--- src/rtl/popcount_mac_ctrl.sv ---
// ---------------------------------------------------------------------------
// popcount_mac_ctrl
//
// Sequencer for the 16-lane popcount datapath in bit-serial dot-product mode.
// Each operation requests IN_BITS bit-planes from the array, MSB plane first.
// Every plane is reduced to a 0..16 popcount, and the counts are combined by
// shift-add into a dot product. When SIGNED=1 the MSB plane carries negative
// weight, so the result is two's complement. A single-cycle done pulse marks
// a new result.
//
// Parameters
//   IN_BITS : bit-planes per operation (1..8)
//   ACC_W   : accumulator / result width (>= IN_BITS+5, so it cannot overflow)
//   SIGNED  : 1 = MSB plane is subtracted (two's-complement activations)
//
// Ports
//   clk        : clock; all state updates on the rising edge
//   rst        : synchronous active-high reset
//   start      : begin an operation (only looked at while idle)
//   busy       : high from the first request cycle through the done cycle
//   plane_req  : request for bit-plane plane_idx
//   plane_idx  : index of the plane being requested (IN_BITS-1 down to 0)
//   plane_vld  : plane_data valid; a transfer happens on plane_req & plane_vld
//   plane_data : 16-lane bit-plane (activation bit AND weight per lane)
//   done       : one-cycle pulse, result is valid
//   result     : dot product, held until the next operation completes
// ---------------------------------------------------------------------------
module popcount_mac_ctrl #(
    parameter int IN_BITS = 4,
    parameter int ACC_W   = 12,
    parameter int SIGNED  = 0
) (
    input  logic             clk,
    input  logic             rst,
    input  logic             start,
    output logic             busy,
    output logic             plane_req,
    output logic [2:0]       plane_idx,
    input  logic             plane_vld,
    input  logic [15:0]      plane_data,
    output logic             done,
    output logic [ACC_W-1:0] result
);

    typedef enum logic [1:0] {
        IDLE = 2'd0,
        REQ  = 2'd1,
        ACC  = 2'd2,
        DONE = 2'd3
    } state_t;

    localparam logic [2:0] TOP_IDX = 3'(IN_BITS - 1);

    state_t           state_q;
    logic [2:0]       idx_q;
    logic [ACC_W-1:0] acc_q;
    logic [ACC_W-1:0] acc_d;
    logic [4:0]       pc_q;
    logic [ACC_W-1:0] pc_ext;
    logic             busy_q;
    logic             req_q;
    logic [2:0]       pidx_q;
    logic             done_q;
    logic [ACC_W-1:0] result_q;

    // Full 5-bit count: 16 set lanes must give 16, not wrap to 0.
    function automatic logic [4:0] popcount16(input logic [15:0] d);
        logic [4:0] cnt;
        cnt = '0;
        for (int i = 0; i < 16; i++) begin
            cnt = cnt + 5'(d[i]);
        end
        return cnt;
    endfunction

    // Shift-add step. The first (MSB) plane seeds the accumulator, negated
    // when the MSB carries negative weight; later planes double what is
    // there and add their count. Depends only on registered state, so
    // plane_vld has no path to any output.
    always_comb begin
        pc_ext = {{(ACC_W-5){1'b0}}, pc_q};
        acc_d  = '0;
        if (idx_q == TOP_IDX) begin
            if (SIGNED != 0) begin
                acc_d = -pc_ext;
            end else begin
                acc_d = pc_ext;
            end
        end else begin
            acc_d = (acc_q << 1) + pc_ext;
        end
    end

    // Controller: all outputs are registered and updated together with the
    // state so that they line up with the state they describe.
    always_ff @(posedge clk) begin
        if (rst) begin
            state_q  <= IDLE;
            idx_q    <= '0;
            acc_q    <= '0;
            pc_q     <= '0;
            busy_q   <= 1'b0;
            req_q    <= 1'b0;
            pidx_q   <= '0;
            done_q   <= 1'b0;
            result_q <= '0;
        end else begin
            case (state_q)
                IDLE: begin
                    done_q <= 1'b0;
                    if (start) begin
                        state_q <= REQ;
                        idx_q   <= TOP_IDX;
                        acc_q   <= '0;
                        busy_q  <= 1'b1;
                        req_q   <= 1'b1;
                        pidx_q  <= TOP_IDX;
                    end
                end

                REQ: begin
                    // plane_req is high throughout REQ, so plane_vld alone
                    // completes the handshake; plane_idx stays put while waiting.
                    if (plane_vld) begin
                        pc_q    <= popcount16(plane_data);
                        req_q   <= 1'b0;
                        state_q <= ACC;
                    end
                end

                ACC: begin
                    acc_q <= acc_d;
                    if (idx_q == 3'd0) begin
                        result_q <= acc_d;
                        done_q   <= 1'b1;
                        state_q  <= DONE;
                    end else begin
                        idx_q   <= idx_q - 3'd1;
                        pidx_q  <= idx_q - 3'd1;
                        req_q   <= 1'b1;
                        state_q <= REQ;
                    end
                end

                DONE: begin
                    // start is deliberately not looked at here; the earliest
                    // new operation begins from the following IDLE cycle.
                    done_q  <= 1'b0;
                    busy_q  <= 1'b0;
                    state_q <= IDLE;
                end

                default: begin
                    state_q <= IDLE;
                end
            endcase
        end
    end

    assign busy      = busy_q;
    assign plane_req = req_q;
    assign plane_idx = pidx_q;
    assign done      = done_q;
    assign result    = result_q;

endmodule

--- config.mk ---
export PLATFORM = ihp-sg13g2
export DESIGN_NAME = popcount_mac_ctrl
export DESIGN_NICKNAME = d
export VERILOG_FILES = /design/src/rtl/popcount_mac_ctrl.sv
export SDC_FILE = /design/constraint.sdc
export NUM_CORES = 1
export LEC_CHECK = 0
export BUFFER_PORTS_ARGS = -buffer_cell sg13g2_buf_4
export CAP_MARGIN = 5
export CORE_MARGIN = 20
export CORE_UTILIZATION = 35
export CTS_CLUSTER_DIAMETER = 120
export CTS_CLUSTER_SIZE = 4
export DETAILED_ROUTE_END_ITERATION = 8
export GPL_TIMING_DRIVEN = 0
export PLACE_DENSITY = 0.54
export REMOVE_ABC_BUFFERS = 1
export SETUP_SLACK_MARGIN = 0.15
export SYNTH_ARGS = -nofsm -noshare
export SYNTH_HDL_FRONTEND = slang
export SYNTH_SLANG_ARGS = --single-unit
--- constraint.sdc ---
create_clock -name clk -period 1.2 [get_ports clk]
set_input_delay 0.06 -clock clk [delete_from_list [all_inputs] [get_ports clk]]
set_output_delay 0.06 -clock clk [all_outputs]
set_load 0.02 [all_outputs]
==> results of run 1 <==
## sequential cells by signal, summed over array words and instances (netlist names)
signal	count
acc_q	11
busy	1
done	1
pc_q	5
plane_idx	3
plane_req	1
result	12
state_q	2
## through the flow
| stage | setup slack, ps | cell area (sq um) |
|---|---|---|
| finish | -133.1 | 5788 |
| global route | -261.9 | 5788 |
| CTS | -125.8 | 5674 |
| detailed placement | -424.4 | 5151 |
| global placement | -578.0 | 5064 |
| floorplan | -162.1 | 4527 |
## per-layer routing
metal | track usage | vias up | routed length (um)
Metal5 | 0 | - | 2
Metal4 | 0 | 2 | 63
Metal3 | 0.08967 | 19 | 3853
Metal2 | 0.1287 | 992 | 4739
Metal1 | - | 1288 | -
## worst max-delay path by stage
stage          depth (start not counted)      startpoint   endpoint
2_1_floorplan                          9   plane_data[7]    pc_q[2]
3_3_place_gp                           5      state_q[1]  result[2]
3_5_place_dp                          10   plane_data[7]    pc_q[1]
4_1_cts                               10  plane_data[15]    pc_q[1]
5_1_grt                               11   plane_data[9]    pc_q[1]
6_report                              12   plane_data[7]    pc_q[2]
## worst min-delay path: cells and delay by family
kind / cells / cell delay, ps
buffers and inverters: 1 / 70
AO/OA/AOI/OAI: 1 / 50
AND/OR/NAND/NOR: 1 / 70
## cell usage after synthesis (all sizes together), types with 5 or more instances
cell type  number  area share
o21ai          17       0.036
nor3            9       0.019
and2            6       0.013
nand2b          6       0.013
or2             5       0.010
nand3           6       0.013
buf             7       0.012
a22oi          13       0.033
dfrbpq         36        0.41
xnor2          22       0.074
xor2           12       0.040
a21o            6       0.018
nand2          28       0.048
nor2           58       0.097
inv             7      0.0088
a21oi          40       0.084
## report_power, final
part	internal (mW)	total, mW	switching, mW
Clock	0.285	0.574	0.289
Sequential	1.67	1.69	0.0243
Combinational	0.300	0.650	0.350
Total	2.25	2.92	0.663
## area by class of cell
type | count | area share
clock buffer | 9 | 0.02257
multi-input combinational | 252 | 0.4448
clock inverter | 4 | 0.003762
tie | 36 | 0.04514
inverter | 7 | 0.007524
timing repair buffer | 80 | 0.1693
sequential | 36 | 0.3069
## cell families after synthesis
family | after synthesis | share of synthesized area
AOI/OAI and AO/OA | 80 | 0.1836
xor gates and xnor gates | 34 | 0.1141
buffers and inverters | 14 | 0.02098
DFF | 36 | 0.4078
muxes | 3 | 0.01259
other | 1 | 0.001678
and+or+nand+nor | 135 | 0.2593
## timing repair
action,4_1_cts,5_1_grt
endpoints found under the setup margin,31,27
endpoints found under the hold margin,0,0
setup buffers,21,10
resized for setup,40,10
pin swaps,42,15
==> flow_summary.ini, run 1 <==
[floorplan]
num_tap_cells = 0
die_w_um = 151.2
placementRows = 28
die_area_sq_um = 22850
initial_core_util = 0.3686
core_area_sq_um = 11740
io_pins = 38
dieHeight_um = 151.2

[timing]
grt_setup_unrepaired = true
min_period_ps = 1333
fin_worst_skew_ps = 2.772
tightest_slew_ps = 240.3
hold_viol = 0
setup_viol = 17
max_freq_mhz = 750.1
drv_slew = 0
worst_hold_slack_ps = 61.33
min_period_over_period = 1.111
max_slew_margin = 0.9042
drv_fanout = 0
tns_ps = -1328
setup_ws_ps = -133.1

[synth]
seq_area_frac_synth = 0.4078
ys_types = 30
synth_ff_type = dfrbpq_1
netlist_instances = 303
syn_area_sq_um = 4326
ys_ff_latch = 36
yosysWarnings = 1
syn_area_per_cell_sq_um = 14.28

[critical_path]
start_kind = input pin
critPathMaxStageDelay_ps = 170
crit_slowest_cell = or3_1
r2r_start = acc_q[0]
r2r_end = acc_q[6]
cp_common_cell = xnor2_1
path_buf_inv = 3
r2r_slack_ps = -100
crit_chain = buf_8 -> xnor2_1 -> xnor2_1 -> buf_2 -> o21ai_1 -> buf_1 -> nand3_1 -> and3_1 -> or3_1 -> a21o_2 -> a221oi_1 -> nor3_1
crit_family = compound AO/OA/AOI/OAI gates
arrival_ps = 1440
required_ps = 1310
crit_fanout = 5
critPathCaptureType = flop
critical_path_class = in2reg
reg2regPathDepth = 11

[route]
drc = 0
via_count = 2301
drt_iter0_drc = 127
avgViaCountPerCell = 5.427
avgRoutedWirePerCell_um = 20.42
dr.pass1.iters = 4
routed_wl_um = 8658
detail-route-antenna-nets = 0

[final_layout]
drive_gt1_frac = 0.2170
layout_commonest_cell = nor2_1
final_nets = 442
mostFrequentLayoutCells = nor2_1 (52), buf_4 (42), tiehi (36), a21oi_1 (34), buf_1 (31)
multi_input_area_sq_um = 2575
stdcell_count = 424
syn2layout_area_growth_pct = 33.81
antennaDiodeCount = 0
fill_cells = 728
final_util = 0.4932
ff_latch_area_sq_um = 1776

[hold_path]
hold_depth = 3
hold_start = plane_vld
min_to = state_q[0]
hp-class = in2reg

[clocking]
cts_made_buffers = 9
postCtsHoldBufs = 0
clk_pin_slew_ps = 40
h-tree-depth = 3
root_buffer = buf_4
cts_num_sinks = 36
clockBufferDepth = 2
tritoncts = built
clk_latency_ps = 220

[global_routing]
track_usage = 0.05355
grt_overflow = 0
grt_pass1_vias = 2358
grt_antenna_before_repair = 0
grt_pass1_wl_um = 13850
grt_max_degree = 9

[power_and_ir_drop]
p_total_mw = 2.915
vdd_drop_max_mv = 5.047
p_leak_nw = 395.6
power.density_nw_per_um2 = 503.7

[placed_design]
gp_congestion = 0.4957
dp_cells = 380
port_buffers = 37
dp_hpwl_um = 6509

[status]
violations = negative setup slack
status = complete, but fails checks

[run]
maxCapViolCount = 0
No activity file was read; power rests on OpenSTA's default activity.
==> run 2: changes to the inputs <==
--- a/config.mk
+++ b/config.mk
@@ -7,13 +7,14 @@
 export LEC_CHECK = 0
 export BUFFER_PORTS_ARGS = -buffer_cell sg13g2_buf_4
 export CAP_MARGIN = 5
+export CORE_ASPECT_RATIO = 1.4
 export CORE_MARGIN = 20
-export CORE_UTILIZATION = 35
+export CORE_UTILIZATION = 25
 export CTS_CLUSTER_DIAMETER = 120
 export CTS_CLUSTER_SIZE = 4
 export DETAILED_ROUTE_END_ITERATION = 8
 export GPL_TIMING_DRIVEN = 0
-export PLACE_DENSITY = 0.54
+export PLACE_DENSITY = 0.41
 export REMOVE_ABC_BUFFERS = 1
 export SETUP_SLACK_MARGIN = 0.15
 export SYNTH_ARGS = -nofsm -noshare
==> run 2 against run 1 <==
The run still ends with negative setup slack unresolved. Non-clock buffer count up 17. Global-route usage shrank 0.66 points. Cell count grew 4.0%. Critical path depth increased by 1. Cell area up 4.3%. Fmax fell by 2.6%. Utilization down 13 points. Largest cell class unchanged. Largest power group unchanged. Highest routed layer is now Metal4.
==> flow_summary.ini, run 2 (synthesis gave the netlist of run 1 again) <==
[global_routing]
grt_overflow = 0
grt_antenna_before_repair = 0
grt_max_degree = 9
grt_pass1_wl_um = 15520
grt_pass1_vias = 2418
track_usage = 0.04696

[floorplan]
core_area_sq_um = 16770
die_area_sq_um = 29570
num_tap_cells = 0
dieHeight_um = 195.6
placementRows = 40
initial_core_util = 0.2580
io_pins = 38
die_w_um = 151.2

[final_layout]
stdcell_count = 441
ff_latch_area_sq_um = 1782
final_util = 0.3600
multi_input_area_sq_um = 2582
fill_cells = 1133
syn2layout_area_growth_pct = 39.51
layout_commonest_cell = nor2_1
mostFrequentLayoutCells = nor2_1 (51), buf_1 (48), a21oi_1 (36), tiehi (36), buf_4 (33)
antennaDiodeCount = 0
final_nets = 459
drive_gt1_frac = 0.2222
largest_register_ffs = 12

[power_and_ir_drop]
power.density_nw_per_um2 = 547.1
p_leak_nw = 697.7
vdd_drop_max_mv = 6.246

[clocking]
cts_num_sinks = 36
clk_pin_slew_ps = 30
root_buffer = buf_8
cts_made_buffers = 9
h-tree-depth = 3
clk_latency_ps = 170
clockBufferDepth = 2
tritoncts = built

[timing]
tns_ps = -1057
drv_fanout = 0
min_period_ps = 1368
tightest_slew_ps = 197.2
grt_setup_unrepaired = true
max_slew_margin = 0.9214
min_period_over_period = 1.140
worst_hold_slack_ps = 42.96
fin_worst_skew_ps = 2.749
max_freq_mhz = 731.0
setup_viol = 13
setup_ws_ps = -168.0
hold_viol = 0
drv_slew = 0

[critical_path]
crit_fanout = 5
r2r_slack_ps = -80
critical_path_class = in2reg
start_kind = input pin
arrival_ps = 1420
required_ps = 1260
critPathCaptureType = flop

[route]
metal3_length_um = 3600
avgViaCountPerCell = 5.345
dr.pass1.iters = 4
routed_wl_um = 9719
detail-route-antenna-nets = 0
drt_iter0_drc = 82
wl_metal2_um = 6016
route.metal4.wl_um = 102
drc = 0
avgRoutedWirePerCell_um = 22.04
via_count = 2357

[run]
maxCapViolCount = 0

[status]
violations = negative setup slack
status = complete, but fails checks

[hold_path]
hp-class = in2reg

[placed_design]
dp_hpwl_um = 7230
port_buffers = 37
dp_cells = 379
gp_congestion = 0.5080
run 2: changes by cell type in the layout (fill, tap and decap cells not counted):
cell      delta
buf_2        -2
buf_1       +17
nand2_1      -4
nor2_2       +1
nand2_2      +4
nor2_1       -1
a21oi_1      +2
dfrbpq_2     +3
a21oi_2      -2
dfrbpq_1     -3
buf_8       +11
buf_4        -9
run 2: critical path, stage by stage:
cell and delay (ps):
buf_16 60, xnor2_1 110, xnor2_1 130, buf_1 90
buf_1 60, buf_1 70, nand2_2 50, nand3_1 140
and3_1 130, or3_1 150, a21o_2 160, a221oi_1 150
nor3_1 60
run 2: power breakdown:
part	internal, mW	switching [mW]
clock	0.560	0.358
sequential	1.67	0.0228
combinational	0.317	0.369
total	2.55	0.749
run 2: area by class of cell:
type                            count  share of cell area
Sequential cell                    36              0.2952
Clock inverter                      4            0.003608
Timing Repair Buffer               97              0.1876
Multi-Input combinational cell    252              0.4278
Tie cell                           36             0.04330
Clock buffer                        9             0.03518
Inverter                            7            0.007216
run 2: metrics by stage:
stage                     instance area, sq um  power, mW  setup WS (ps)
after floorplan                           4527      2.083         -162.1
after global placement                    5064      2.257         -645.9
after detailed placement                  5144      2.270         -485.3
after CTS                                 5830      3.290         -176.8
after global routing                      6035      3.455         -316.3
final                                     6035      3.302         -168.0
run 2: path summary, 6_finish.rpt:
check	startpoint	cells past startpoint	to
max	plane_data[9]	13	pc_q[2]
min	rst	2	acc_q[8]
max reg2reg	acc_q[0]	10	acc_q[9]
min reg2reg	result[0]	2	result[0]
run 2: timing repair:
item / in CTS / in global routing
setup buffers: 33 / 16
gates resized for setup: 42 / 17
hold buffers: 0 / 0
endpoints found under the setup margin: 31 / 27
pin swaps: 37 / 20
hold endpoints to repair: 0 / 0
run 2: metal layers:
layer   part of all wire  track usage  vias to the layer above
Metal1                 -            -                     1323
Metal2              0.62       0.1286                     1018
Metal3              0.37      0.06505                       16
Metal4             0.010            0                        0
Metal5                 0            0                        -
